File: config.mk
export PLATFORM = ihp-sg13g2
export DESIGN_NAME = pulse_stretcher_flat
export DESIGN_NICKNAME = d
export VERILOG_FILES = /design/src/rtl/pulse_stretcher_if.sv /design/src/rtl/pulse_stretcher.sv /design/src/flat_wrapper.sv
export SDC_FILE = /design/constraint.sdc
export NUM_CORES = 1
export LEC_CHECK = 0
export BUFFER_PORTS_ARGS = -buffer_cell sg13g2_buf_2
export CORE_AREA = 25 25 88 91
export CTS_BUF_LIST = sg13g2_buf_16
export DETAILED_ROUTE_END_ITERATION = 6
export DIE_AREA = 0 0 113 116
export SYNTH_ARGS = -nofsm -noshare
export SYNTH_HDL_FRONTEND = slang
export SYNTH_SLANG_ARGS = --single-unit
export TNS_END_PERCENT = 5
File: constraint.sdc
create_clock -name clk -period 1.1 [get_ports clk]
set_input_delay 0.11 -clock clk [delete_from_list [all_inputs] [get_ports clk]]
set_output_delay 0.11 -clock clk [all_outputs]
set_load 0.03 [all_outputs]
File: src/rtl/pulse_stretcher_if.sv
// Event/stretched-level bundle between a pulse source and the pulse stretcher.
// The pending width follows the stretcher's MAX_PENDING; keep the two parameters equal.
interface pulse_stretcher_if #(
  parameter int MAX_PENDING = 3
);
  localparam int PW = $clog2(MAX_PENDING + 1);

  logic          pulse_in;
  logic          level_out;
  logic          busy;
  logic [PW-1:0] pending;
  logic          overflow;

  modport master (
    output pulse_in,
    input  level_out,
    input  busy,
    input  pending,
    input  overflow
  );

  modport slave (
    input  pulse_in,
    output level_out,
    output busy,
    output pending,
    output overflow
  );
endinterface

File: src/rtl/pulse_stretcher.sv
// Stretches single-cycle events into HOLD_CYCLES-wide windows separated by at least
// GAP_CYCLES low cycles, queueing up to MAX_PENDING events that arrive while busy.
module pulse_stretcher #(
  parameter int HOLD_CYCLES = 4,
  parameter int GAP_CYCLES  = 2,
  parameter int MAX_PENDING = 3
) (
  input  logic             clk,
  input  logic             reset,
  pulse_stretcher_if.slave bus
);
  localparam int MAX_LEN = (HOLD_CYCLES > GAP_CYCLES) ? HOLD_CYCLES : GAP_CYCLES;
  localparam int CW      = (MAX_LEN > 1) ? $clog2(MAX_LEN) : 1;
  localparam int PW      = $clog2(MAX_PENDING + 1);

  localparam logic [CW-1:0] HOLD_LOAD = CW'(HOLD_CYCLES - 1);
  localparam logic [CW-1:0] GAP_LOAD  = CW'(GAP_CYCLES - 1);
  localparam logic [PW-1:0] PEND_MAX  = PW'(MAX_PENDING);

  typedef enum logic [1:0] {
    IDLE = 2'd0,
    HOLD = 2'd1,
    GAP  = 2'd2
  } state_t;

  state_t        state_reg;
  logic [CW-1:0] count_reg;
  logic [PW-1:0] pending_reg;
  logic          overflow_reg;
  logic          last_cycle;
  logic          queue_event;

  // Events seen while a window or a non-final gap cycle is active go to the queue;
  // the final gap cycle instead hands the event straight to the next window.
  always_comb begin
    last_cycle  = (count_reg == '0);
    queue_event = bus.pulse_in &&
                  ((state_reg == HOLD) || ((state_reg == GAP) && !last_cycle));
  end

  always_ff @(posedge clk) begin
    if (reset) begin
      state_reg    <= IDLE;
      count_reg    <= '0;
      pending_reg  <= '0;
      overflow_reg <= 1'b0;
    end else begin
      overflow_reg <= 1'b0;

      if (queue_event) begin
        if (pending_reg == PEND_MAX) begin
          overflow_reg <= 1'b1;
        end else begin
          pending_reg <= pending_reg + PW'(1);
        end
      end

      case (state_reg)
        IDLE: begin
          if (bus.pulse_in) begin
            state_reg <= HOLD;
            count_reg <= HOLD_LOAD;
          end
        end

        HOLD: begin
          if (last_cycle) begin
            state_reg <= GAP;
            count_reg <= GAP_LOAD;
          end else begin
            count_reg <= count_reg - CW'(1);
          end
        end

        GAP: begin
          if (!last_cycle) begin
            count_reg <= count_reg - CW'(1);
          end else if (pending_reg != '0) begin
            // A simultaneous new event replaces the one being dequeued.
            state_reg <= HOLD;
            count_reg <= HOLD_LOAD;
            if (!bus.pulse_in) begin
              pending_reg <= pending_reg - PW'(1);
            end
          end else if (bus.pulse_in) begin
            state_reg <= HOLD;
            count_reg <= HOLD_LOAD;
          end else begin
            state_reg <= IDLE;
          end
        end

        default: begin
          state_reg <= IDLE;
          count_reg <= '0;
        end
      endcase
    end
  end

  assign bus.level_out = (state_reg == HOLD);
  assign bus.busy      = (state_reg != IDLE);
  assign bus.pending   = pending_reg;
  assign bus.overflow  = overflow_reg;
endmodule

File: src/flat_wrapper.sv
// flat-port wrapper written by rule: the top's interface ports become plain ports
module pulse_stretcher_flat 
#(
  parameter int HOLD_CYCLES = 4,
  parameter int GAP_CYCLES  = 2,
  parameter int MAX_PENDING = 3
)
  (clk, reset, bus_pulse_in, bus_level_out, bus_busy, bus_pending, bus_overflow);
  pulse_stretcher_if #(.MAX_PENDING(MAX_PENDING)) bus_i ();
  input  logic clk;
  input  logic reset;
  input wire logic [$bits(bus_i.pulse_in)-1:0] bus_pulse_in;
  output wire logic [$bits(bus_i.level_out)-1:0] bus_level_out;
  output wire logic [$bits(bus_i.busy)-1:0] bus_busy;
  output wire logic [$bits(bus_i.pending)-1:0] bus_pending;
  output wire logic [$bits(bus_i.overflow)-1:0] bus_overflow;
  assign bus_i.pulse_in = bus_pulse_in;
  assign bus_level_out = bus_i.level_out;
  assign bus_busy = bus_i.busy;
  assign bus_pending = bus_i.pending;
  assign bus_overflow = bus_i.overflow;
  pulse_stretcher #(.HOLD_CYCLES(HOLD_CYCLES), .GAP_CYCLES(GAP_CYCLES), .MAX_PENDING(MAX_PENDING)) u_core (.clk(clk), .reset(reset), .bus(bus_i));
endmodule
# After elaboration in Yosys (flattened, before gate mapping)
# Index checks and enable logic that the tools add are counted.
# word_totals
word_cells	42
ff_bits	7
inputBits	3
out_inout_bits	5
# op_classes
add_sub_neg	3
eq_ne	6
mux	18
reduce_logical	10
bitwise_logic	1
# ops
cell	n
$mux W2	14
$pmux W2 S3	2
$eq A2 B2 Y1 const B	2
$logic_not A2 Y1	2
$ne A2 B1 Y1 const B	2
$reduce_bool A2 Y1	2
$sub A2 B1 Y2 const B	2
$reduce_and A3 Y1	1
$add A2 B1 Y2 const B	1
$eq A2 B1 Y1 const B	1
$logic_and A1 B1 Y1	2
$mux W1	2
$ne A2 B2 Y1 const B	1
$reduce_or A2 Y1	1
$logic_not A1 Y1	1
$logic_or A1 B1 Y1	1
$not A1 Y1	1

# Depth between registers and ports, before layout
# Gate-level depths: netlist of the first run.
# logic_depth
ltp_word	10
depth_mapped	6

# Worst setup path after synthesis of the first run
# No wires, ideal clock.
# synth_path
path_type	register -> register
start	register u_core.state_reg[1]
end	register u_core.pending_reg[1] (netlist: u_core.bus.pending[1])
setup_ps	138
path_stages_with_launch	4
required_ps	962
t_arrival_ps	810
n_path_buf	0
slack_ps	152
path_cell_list	dfrbpq_1 > nor2b_1 > o21ai_1 > a221oi_1
# synth_via
word_cells_on_any_way	10
cone_classes	eq/ne: 2; mux: 5; reduce/logical: 3
# synth_rtl
item	line	text
from (decl)	pulse_stretcher.sv:26	state_t state_reg;
from (signal assigned)	pulse_stretcher.sv:43	state_reg <= IDLE;
from (signal assigned)	pulse_stretcher.sv:61	state_reg <= HOLD;
from (signal assigned)	pulse_stretcher.sv:68	state_reg <= GAP;
$eq A2 B1 Y1 *	n/a	
net bus_level_out	flat_wrapper.sv:13	output wire logic [$bits(bus_i.level_out)-1:0] bus_level_out;
$logic_or A1 B1 Y1 *	pulse_stretcher.sv:38	((state_reg == HOLD) || ((state_reg == GAP) && !last_cycle));
$logic_and A1 B1 Y1 *	pulse_stretcher.sv:37	queue_event = bus.pulse_in &&
$mux W2 *	pulse_stretcher.sv:50	if (queue_event) begin
$mux W2	pulse_stretcher.sv:82	if (!bus.pulse_in) begin
$mux W2	pulse_stretcher.sv:78	end else if (pending_reg != '0) begin
$mux W2	pulse_stretcher.sv:76	if (!last_cycle) begin
$mux W2 *	pulse_stretcher.sv:58	case (state_reg)
to (signal assigned)	pulse_stretcher.sv:54	pending_reg <= pending_reg + PW'(1);
to (signal assigned)	pulse_stretcher.sv:83	pending_reg <= pending_reg - PW'(1);
to (decl)	pulse_stretcher.sv:28	logic [PW-1:0] pending_reg;
# The timed path passes the listed nets; every way through them passes the cells marked *.
# A chain may end at the register's enable or synchronous reset.

# Worst setup path after layout of the first run
# layout_path
start	register u_core.count_reg[1]
end	register u_core.pending_reg[0] (netlist: u_core.bus.pending[0])
# layout_via
elab_chain_cells	10
# layout_rtl
item	line	text
from (decl)	pulse_stretcher.sv:27	logic [CW-1:0] count_reg;
from (signal assigned)	pulse_stretcher.sv:71	count_reg <= count_reg - CW'(1);
from (signal assigned)	pulse_stretcher.sv:77	count_reg <= count_reg - CW'(1);
$logic_not A2 Y1 *	pulse_stretcher.sv:36	last_cycle = (count_reg == '0);
$logic_not A1 Y1	pulse_stretcher.sv:38	
$logic_and A1 B1 Y1	pulse_stretcher.sv:38	
$logic_or A1 B1 Y1	pulse_stretcher.sv:38	
$logic_and A1 B1 Y1	pulse_stretcher.sv:37	
$mux W2	pulse_stretcher.sv:50	
$mux W2	pulse_stretcher.sv:82	
$mux W2	pulse_stretcher.sv:78	
$mux W2	pulse_stretcher.sv:76	
$mux W2 *	pulse_stretcher.sv:58	
# Every way passes the cells marked *; elsewhere a longest branch is shown, timed or not.

==> impl_metrics.py, run 1 <==
metrics = {
    "outcome": {
        "status": "complete, no violations",
    },
    "detailed_routing": {
        "drc": 0,
        "wl_um": 1490,
        "viasPerCell": 5.47,
        "ant_nets": 0,
        "vias": 427,
        "firstDrtPassIters": 3,
        "drtIter0Drc": 44,
        "wl_per_cell_um": 19.1,
        "metal2_length_um": 846,
        "detailroute.wirelength.metal3_um": 646,
        "wl_metal4_um": 0,
    },
    "sta": {
        "drv_fanout": 0,
        "min_period_ns": 0.915,
        "max-slew-margin-rel": 0.920,
        "max_slew.worst_pin.slew_ns": 0.202,
        "fin_skew_ns": 0.000602,
        "setup_violations": 0,
        "rsz0062_at_grt": "false",
        "drv_slew": 0,
        "finalSetupTns_ns": 0,
        "hold_viol": 0,
        "fin_crit_sh": 0.832,
        "max_freq_mhz": 1090,
    },
    "final_layout": {
        "diodes": 0,
        "multiInputGateArea_um2": 426,
        "design_area_mm2": 0.00107,
        "post-route-util": 0.268,
        "fillerInstances": 286,
        "syn2layout_area_growth_pct": 27.6,
        "nets": 82,
        "final_common_cell": "a21oi_1",
        "stdcell_count": 78,
        "final_cell_mix": "10 x a21oi_1, 9 x nor2_1, 7 x buf_2, 7 x dfrbpq_1, 7 x tiehi",
        "seqCellArea_um2": 343,
        "drive_above_1_share": 0.167,
    },
    "logic_synthesis": {
        "syn_area_um2": 842,
        "syn_area_per_cell_um2": 14.0,
        "yosysSeqAreaShare": 0.407,
        "synthCells": 60,
        "synth_seq_cells": 7,
        "synth_warnings": 1,
        "ys_types": 21,
        "synthFlopType": "dfrbpq_1",
    },
    "global_routing": {
        "grt_max_degree": 9,
        "busiest_layer": "Metal2",
        "global_route.usage.metal4": 0,
        "grt.total_usage": 0.0179,
        "metal3_usage": 0.0300,
        "grt_pass1_wl_um": 2510,
        "antenna_found_initial": 0,
        "gr-total-overflow": 0,
        "grt_pass1_vias": 443,
        "metal2_usage": 0.0429,
    },
    "placement": {
        "hpwl_um": 1210,
        "gp_congestion": 0.478,
        "io_buffers": 7,
        "dpl-instance-area_um2": 933,
        "place_inst": 74,
    },
    "setup_path": {
        "crit_family": "simple AND/OR/NAND/NOR gates",
        "worstPathRequired_ns": 1.10,
        "critical_path_buf_inv_count": 0,
        "crit_chain": "nor2_2 > xnor2_1 > nor4_1 > nor4_1 > and2_1",
        "arrival_ns": 0.92,
        "crit_top_cell": "nor4_1",
        "worstSetupPathType": "reg -> reg",
        "slowest_delay_ns": 0.20,
        "crit_slowest_cell": "dfrbpq_1",
        "path_max_fanout": 8,
        "crit_path_end_kind": "flop",
        "startpoint_type": "flop",
    },
    "power_and_ir_drop": {
        "comb_power_share": 0.140,
        "p_leak_nw": 187,
        "ir_worst_vdd_mv": 1.92,
        "seqPwrFrac": 0.378,
        "power.total_w": 0.00103,
        "powerDensity_mw_per_mm2": 959,
        "power_frac_clock": 0.482,
        "switching_share": 0.194,
        "internal_power_w": 0.000831,
        "p_sw_w": 0.000199,
    },
    "clock_tree": {
        "cts_root_buf": "buf_16",
        "cts_buffer_depth": 2,
        "cts_buffers": 3,
        "cts.sinks": 7,
        "cts_tree": "built",
        "clk_latency_ns": 0.12,
        "path_clk_slew_ns": 0.02,
        "ctsResizeCount": 0,
        "cts_hold_buffers": 0,
        "cts_htree_levels": 1,
        "cts_setup_buffers": 0,
    },
    "die": {
        "die_area_mm2": 0.0131,
        "core_region_area_mm2": 0.00401,
        "num_rows": 17,
        "taps": 0,
        "die_w_um": 113,
        "initial_core_util": 0.210,
        "die_h_um": 116,
        "ioPinCount": 8,
    },
    "worst_hold_path": {
        "min_path_type": "in -> reg",
    },
    "flow_run": {
        "maxCapViolCount": 0,
    },
}
[logic make-up after synthesis]
group / share of synthesized area
AND/OR/NAND/NOR: 0.284
AO/OA/AOI/OAI: 0.205
flip-flops: 0.407
buffers and inverters: 0.0776
XOR/XNOR: 0.0172
other: 0.00862
[cells in the mapped netlist, types with 2 or more instances]
library cell / number / area share
a21oi_1: 10 / 0.11
and2_1: 2 / 0.022
dfrbpq_1: 7 / 0.41
inv_1: 5 / 0.032
nor2_1: 9 / 0.078
nor3_1: 4 / 0.043
nor4_1: 2 / 0.026
o21ai_1: 6 / 0.065
or2_1: 3 / 0.032
[per-layer routing]
layer / share of wire / vias to the layer above
Metal5: 0 / -
Metal4: 0 / 0
Metal3: 0.43 / 0
Metal2: 0.57 / 187
Metal1: - / 240
[final timing paths]
check                 startpoint               endpoint  slack, ns  depth (start not counted)
min reg2reg  u_core.count_reg[1]    u_core.count_reg[1]       0.36                          2
max reg2reg  u_core.count_reg[1]  u_core.bus.pending[0]       0.18                          5
max          u_core.count_reg[1]  u_core.bus.pending[0]       0.18                          5
min                        reset    u_core.count_reg[0]       0.16                          2
[power groups by stage]
stage,clock (W),combinational [W],sequential (W)
6_report,0.000496,0.000144,0.000390
5_1_grt,0.000519,0.000164,0.000393
4_1_cts,0.000504,0.000146,0.000390
3_5_place_dp,0,0.000145,0.000392
3_3_place_gp,0,0.000146,0.000392
2_1_floorplan,0,0.000114,0.000394
[cell type report]
class / instances / share of cell area
tie cells: 7 / 0.0473
clock buffers: 3 / 0.127
clock inverters: 1 / 0.00507
repair buffers: 10 / 0.0794
flip-flops and latches: 7 / 0.319
multi-input cells: 45 / 0.397
inverters: 5 / 0.0253
[stage by stage]
step	hold slack [ns]	setup WS (ns)
3_3_place_gp	0.289	0.188
4_1_cts	0.166	0.174
3_5_place_dp	0.292	0.182
2_1_floorplan	0.163	0.152
5_1_grt	0.193	0.0746
6_report	0.163	0.185
Note: power is estimated with default switching activity, not from simulation.
==> run 2: changes to the inputs <==
==> constraint.sdc (replaced) <==
create_clock -name clk -period 0.8 [get_ports clk]
set_input_delay 0.08 -clock clk [delete_from_list [all_inputs] [get_ports clk]]
set_output_delay 0.08 -clock clk [all_outputs]
set_load 0.03 [all_outputs]
==> run 2 against run 1 <==
Effect of this change: the run now ends with setup timing unresolved; count of clock-buffer cells in the layout stayed put; setup slack worse by 0.20 ns; clock skew about the same; routed wire length up 18%; sequential power up 39%; first-iteration DRC count decreased by 6.8%; final area rose by 13%; utilization up 3.4 points; critical path type unchanged; largest power group unchanged.
==> impl_metrics.py, run 2 (same netlist as run 1, synthesis figures left out) <==
metrics = {
    "final_layout": {
        "diodes": 0,
        "final_common_cell": "buf_2",
        "drive_above_1_share": 0.352,
        "syn2layout_area_growth_pct": 44.0,
        "nets": 92,
        "stdcell_count": 88,
        "final_cell_mix": "13 x buf_2, 9 x a21oi_1, 8 x nor2_1",
        "fillerInstances": 281,
    },
    "detailed_routing": {
        "vias": 484,
        "wl_per_cell_um": 20.0,
        "ant_nets": 0,
        "drtIter0Drc": 41,
        "drc": 0,
        "wl_um": 1760,
        "firstDrtPassIters": 4,
        "viasPerCell": 5.50,
    },
    "global_routing": {
        "grt_max_degree": 8,
        "grt.total_usage": 0.0202,
        "grt_pass1_wl_um": 2860,
        "grt_pass1_vias": 484,
        "antenna_found_initial": 0,
        "gr-total-overflow": 0,
    },
    "sta": {
        "setup_ws_ns": -0.0189,
        "fin_crit_sh": 1.02,
        "drv_slew": 0,
        "finalSetupTns_ns": -0.0438,
        "max_freq_mhz": 1220,
        "rsz0062_at_grt": "true",
        "min_period_ns": 0.819,
        "max_slew.worst_pin.slew_ns": 0.177,
        "max-slew-margin-rel": 0.929,
        "fin_skew_ns": 0.00101,
        "setup_violations": 3,
        "hold_viol": 0,
        "whs_ns": 0.151,
        "drv_fanout": 0,
    },
    "die": {
        "initial_core_util": 0.210,
        "die_h_um": 116,
        "die_area_mm2": 0.0131,
        "num_rows": 17,
        "core_region_area_mm2": 0.00401,
        "taps": 0,
        "die_w_um": 113,
        "ioPinCount": 8,
    },
    "flow_run": {
        "maxCapViolCount": 0,
    },
    "clock_tree": {
        "cts_htree_levels": 1,
        "cts_root_buf": "buf_16",
        "cts.sinks": 7,
        "path_clk_slew_ns": 0.02,
        "cts_buffer_depth": 2,
        "cts_buffers": 3,
        "clk_latency_ns": 0.12,
        "cts_tree": "built",
        "cts_hold_buffers": 0,
    },
    "placement": {
        "gp_congestion": 0.488,
        "place_inst": 83,
        "hpwl_um": 1290,
        "io_buffers": 7,
    },
    "worst_hold_path": {
        "whs_path_depth": 2,
        "min_from": "reset",
        "min_to": "u_core.count_reg[0]",
        "min_path_type": "in -> reg",
    },
    "setup_path": {
        "worstSetupPathType": "reg -> reg",
        "slowest_delay_ns": 0.18,
        "worstPathRequired_ns": 0.80,
        "crit_slowest_cell": "dfrbpq_2",
        "path_max_fanout": 4,
        "r2r.worst_path.cells": 6,
        "r2r-start": "u_core.count_reg[0]",
        "crit_chain": "nor2_2 > buf_2 > nor2_2 > o21ai_1 > buf_1 > nor3_2",
        "crit_top_cell": "nor2_2",
        "crit_path_end_kind": "flop",
        "reg2reg_slack_ns": -0.02,
        "startpoint_type": "flop",
        "arrival_ns": 0.82,
        "r2r-end": "u_core.bus.overflow",
    },
    "power_and_ir_drop": {
        "p_leak_nw": 180,
        "power.total_w": 0.00149,
        "ir_worst_vdd_mv": 2.02,
        "powerDensity_mw_per_mm2": 1230,
    },
    "outcome": {
        "violations": "setup timing",
        "status": "complete, but fails checks",
    },
}
[run 2: worst max-delay path: cells and delay by family, from the launching register on]
kind	cells	cell delay [ns]
AND/OR/NAND/NOR	3	0.15
AO/OA/AOI/OAI	1	0.14
flip-flops	1	0.18
buffers and inverters	2	0.23
[run 2: power by group]
part	internal (W)	switching [W]	total [W]
Sequential	0.000522	0.0000189	0.000541
Clock	0.000548	0.000140	0.000689
Combinational	0.000113	0.000144	0.000256
Total	0.00118	0.000303	0.00149
[run 2: per-stage QoR]
step | cell area, µm² | setup slack, ns | util
after detailed placement | 1010 | -0.0257 | 0.251
after CTS | 1170 | -0.0153 | 0.292
after global placement | 1010 | -0.0205 | 0.251
after global routing | 1210 | -0.0568 | 0.302
after floorplan | 889 | -0.0295 | -
final | 1210 | -0.0189 | 0.302
[run 2: per-layer routing]
metal   up-vias  wire length [µm]  track usage
Metal4        0                24            0
Metal1      261                 -            -
Metal2      217               981       0.0513
Metal3        6               752       0.0314
Metal5        -                 0            0
[run 2: final cells by class]
class | instances | area [µm²] | area share
Inverter | 5 | 27.2 | 0.0225
Tie cell | 7 | 50.8 | 0.0419
Sequential cell | 7 | 352 | 0.290
Clock inverter | 1 | 5.44 | 0.00449
Multi-Input combinational cell | 45 | 464 | 0.383
Timing Repair Buffer | 20 | 176 | 0.145
Clock buffer | 3 | 136 | 0.112
[run 2: repair_timing]
item                       4_1_cts  5_1_grt
gates resized for setup          5       10
setup endpoints to repair        4        7
setup buffers                    1        0
cloned                           0        0
pin swaps                        1        3
[run 2: worst max path at each step]
| stage | start | end | slack, ns | cells past startpoint |
|---|---|---|---|---|
| 2_1_floorplan | u_core.count_reg[1] | u_core.bus.pending[0] | -0.03 | 5 |
| 3_3_place_gp | u_core.state_reg[0] | u_core.bus.pending[1] | -0.02 | 4 |
| 3_5_place_dp | u_core.state_reg[0] | u_core.bus.pending[1] | -0.03 | 4 |
| 4_1_cts | u_core.count_reg[0] | u_core.bus.overflow | -0.02 | 6 |
| 5_1_grt | u_core.count_reg[0] | u_core.bus.overflow | -0.06 | 6 |
| 6_report | u_core.count_reg[0] | u_core.bus.overflow | -0.02 | 6 |
==> run 3: changes to the inputs <==
--- a/config.mk
+++ b/config.mk
@@ -6,10 +6,11 @@
 export NUM_CORES = 1
 export LEC_CHECK = 0
 export BUFFER_PORTS_ARGS = -buffer_cell sg13g2_buf_2
-export CORE_AREA = 25 25 88 91
+export CORE_AREA = 20 20 83 86
 export CTS_BUF_LIST = sg13g2_buf_16
 export DETAILED_ROUTE_END_ITERATION = 6
-export DIE_AREA = 0 0 113 116
+export DIE_AREA = 0 0 103 106
+export RECOVER_POWER = 50
 export SYNTH_ARGS = -nofsm -noshare
 export SYNTH_HDL_FRONTEND = slang
 export SYNTH_SLANG_ARGS = --single-unit
==> run 3 against run 2 <==
Effect of this change: non-clock buffer count increased by 8; final area up 2.1%; highest routed layer unchanged; hold slack got worse by 0.0016 ns; the run still ends with setup timing unresolved; flip-flop and latch count unchanged; first-iteration DRC count up 46%; cell count up 9.1%; fmax up 0.44%; global-route usage increased by 0.38 points; die area decreased by 17%; utilization grew 2.6 points; setup slack improved by 0.0036 ns.
==> impl_metrics.py, run 3 (same netlist as run 1, synthesis figures left out) <==
metrics = {
    "clock_tree": {
        "cts.sinks": 7,
        "clk_latency_ns": 0.12,
        "path_clk_slew_ns": 0.02,
        "cts_htree_levels": 1,
        "cts_root_buf": "buf_16",
        "cts_tree": "built",
        "cts_buffers": 3,
        "cts_buffer_depth": 2,
    },
    "detailed_routing": {
        "viasPerCell": 5.25,
        "firstDrtPassIters": 4,
        "drc": 0,
        "detailroute.wirelength.metal3_um": 787,
        "ant_nets": 0,
        "top_layer": "Metal4",
        "drtIter0Drc": 60,
        "wl_metal4_um": 20,
        "wl_per_cell_um": 18.4,
        "vias": 504,
        "wl_um": 1770,
        "metal2_length_um": 957,
    },
    "die": {
        "die_h_um": 106,
        "ioPinCount": 8,
        "die_area_mm2": 0.0109,
        "die_w_um": 103,
        "taps": 0,
        "core_region_area_mm2": 0.00377,
        "initial_core_util": 0.223,
        "num_rows": 16,
    },
    "global_routing": {
        "gr-total-overflow": 0,
        "grt_pass1_wl_um": 2720,
        "antenna_found_initial": 0,
        "grt_pass1_vias": 484,
        "grt_max_degree": 9,
        "grt.total_usage": 0.0240,
    },
    "sta": {
        "max-slew-margin-rel": 0.945,
        "rsz0062_at_grt": "true",
        "min_period_ns": 0.815,
        "hold_viol": 0,
        "setup_violations": 2,
        "max_freq_mhz": 1230,
        "drv_slew": 0,
        "fin_skew_ns": 0.000718,
        "finalSetupTns_ns": -0.0283,
        "drv_fanout": 0,
        "max_slew.worst_pin.slew_ns": 0.139,
        "whs_ns": 0.150,
        "setup_ws_ns": -0.0153,
        "fin_crit_sh": 1.02,
    },
    "final_layout": {
        "nets": 100,
        "syn2layout_area_growth_pct": 47.0,
        "final_common_cell": "buf_1",
        "drive_above_1_share": 0.188,
        "fillerInstances": 269,
        "stdcell_count": 96,
        "final_cell_mix": "22 x buf_1, 10 x a21oi_1, 8 x nor2_1",
        "diodes": 0,
    },
    "setup_path": {
        "path_max_fanout": 5,
        "worstSetupPathType": "reg -> reg",
        "r2r-start": "u_core.state_reg[0]",
        "startpoint_type": "flop",
        "crit_slowest_cell": "dfrbpq_2",
        "crit_path_end_kind": "flop",
        "crit_chain": "nand2b_2 > nor2_2 > o21ai_1 > a221oi_1",
        "r2r-end": "u_core.bus.pending[1]",
        "worstPathRequired_ns": 0.77,
        "reg2reg_slack_ns": -0.02,
        "slowest_delay_ns": 0.19,
        "r2r.worst_path.cells": 4,
        "arrival_ns": 0.79,
    },
    "outcome": {
        "status": "complete, but fails checks",
        "violations": "setup timing",
    },
    "placement": {
        "gp_congestion": 0.498,
        "hpwl_um": 1350,
        "io_buffers": 7,
        "place_inst": 86,
    },
    "worst_hold_path": {
        "whs_path_depth": 2,
        "min_from": "reset",
        "min_to": "u_core.count_reg[0]",
        "min_path_type": "in -> reg",
    },
    "power_and_ir_drop": {
        "ir_worst_vdd_mv": 17.9,
        "p_leak_nw": 162,
        "powerDensity_mw_per_mm2": 1200,
        "power.total_w": 0.00148,
    },
    "flow_run": {
        "maxCapViolCount": 0,
    },
}
## run 3: stage by stage
step | cell area, µm² | setup WS (ns) | utilization
after floorplan | 889 | -0.0295 | -
after global routing | 1240 | -0.0851 | 0.328
after global placement | 1030 | -0.0622 | 0.272
after CTS | 1190 | -0.00442 | 0.316
final | 1240 | -0.0153 | 0.328
after detailed placement | 1030 | -0.0833 | 0.272
## run 3: metal layers
metal | vias up | GRT usage
Metal5 | - | 0
Metal2 | 222 | 0.0589
Metal4 | 0 | 0
Metal1 | 276 | -
Metal3 | 6 | 0.0398
## run 3: layout make-up
type,instances,area [µm²],share of cell area
Inverter,5,27.2,0.0220
Timing Repair Buffer,28,220,0.177
Tie cell,7,50.8,0.0411
Sequential cell,7,347,0.280
Multi-Input combinational cell,45,452,0.365
Clock buffer,3,136,0.110
Clock inverter,1,5.44,0.00440
## run 3: timing repair
action,in CTS,in global routing
pin swaps,4,3
gates cloned,0,0
hold buffers,0,0
setup buffers,3,3
gates resized for setup,2,4
setup endpoints to repair,6,8
## run 3: how the worst max path moves through the flow
stage	start	endpoint	slack, ns	cells after the start
2_1_floorplan	u_core.count_reg[1]	u_core.bus.pending[0]	-0.03	5
3_3_place_gp	u_core.state_reg[0]	u_core.bus.pending[1]	-0.06	4
3_5_place_dp	u_core.state_reg[0]	u_core.bus.pending[1]	-0.08	4
4_1_cts	u_core.state_reg[0]	u_core.bus.pending[1]	-0.004	4
5_1_grt	u_core.count_reg[1]	u_core.bus.pending[1]	-0.09	5
6_report	u_core.state_reg[0]	u_core.bus.pending[1]	-0.02	4
## run 3: critical path, delay by kind of cell, from the launching register on
family / cells / cell delay, ns
flops: 1 / 0.19
compound gates: 2 / 0.26
simple gates: 2 / 0.22
## run 3: report_power, final
group | switching [W] | total [W] | internal (W)
Combinational | 0.000146 | 0.000265 | 0.000119
Sequential | 0.0000197 | 0.000537 | 0.000518
Clock | 0.000134 | 0.000682 | 0.000548
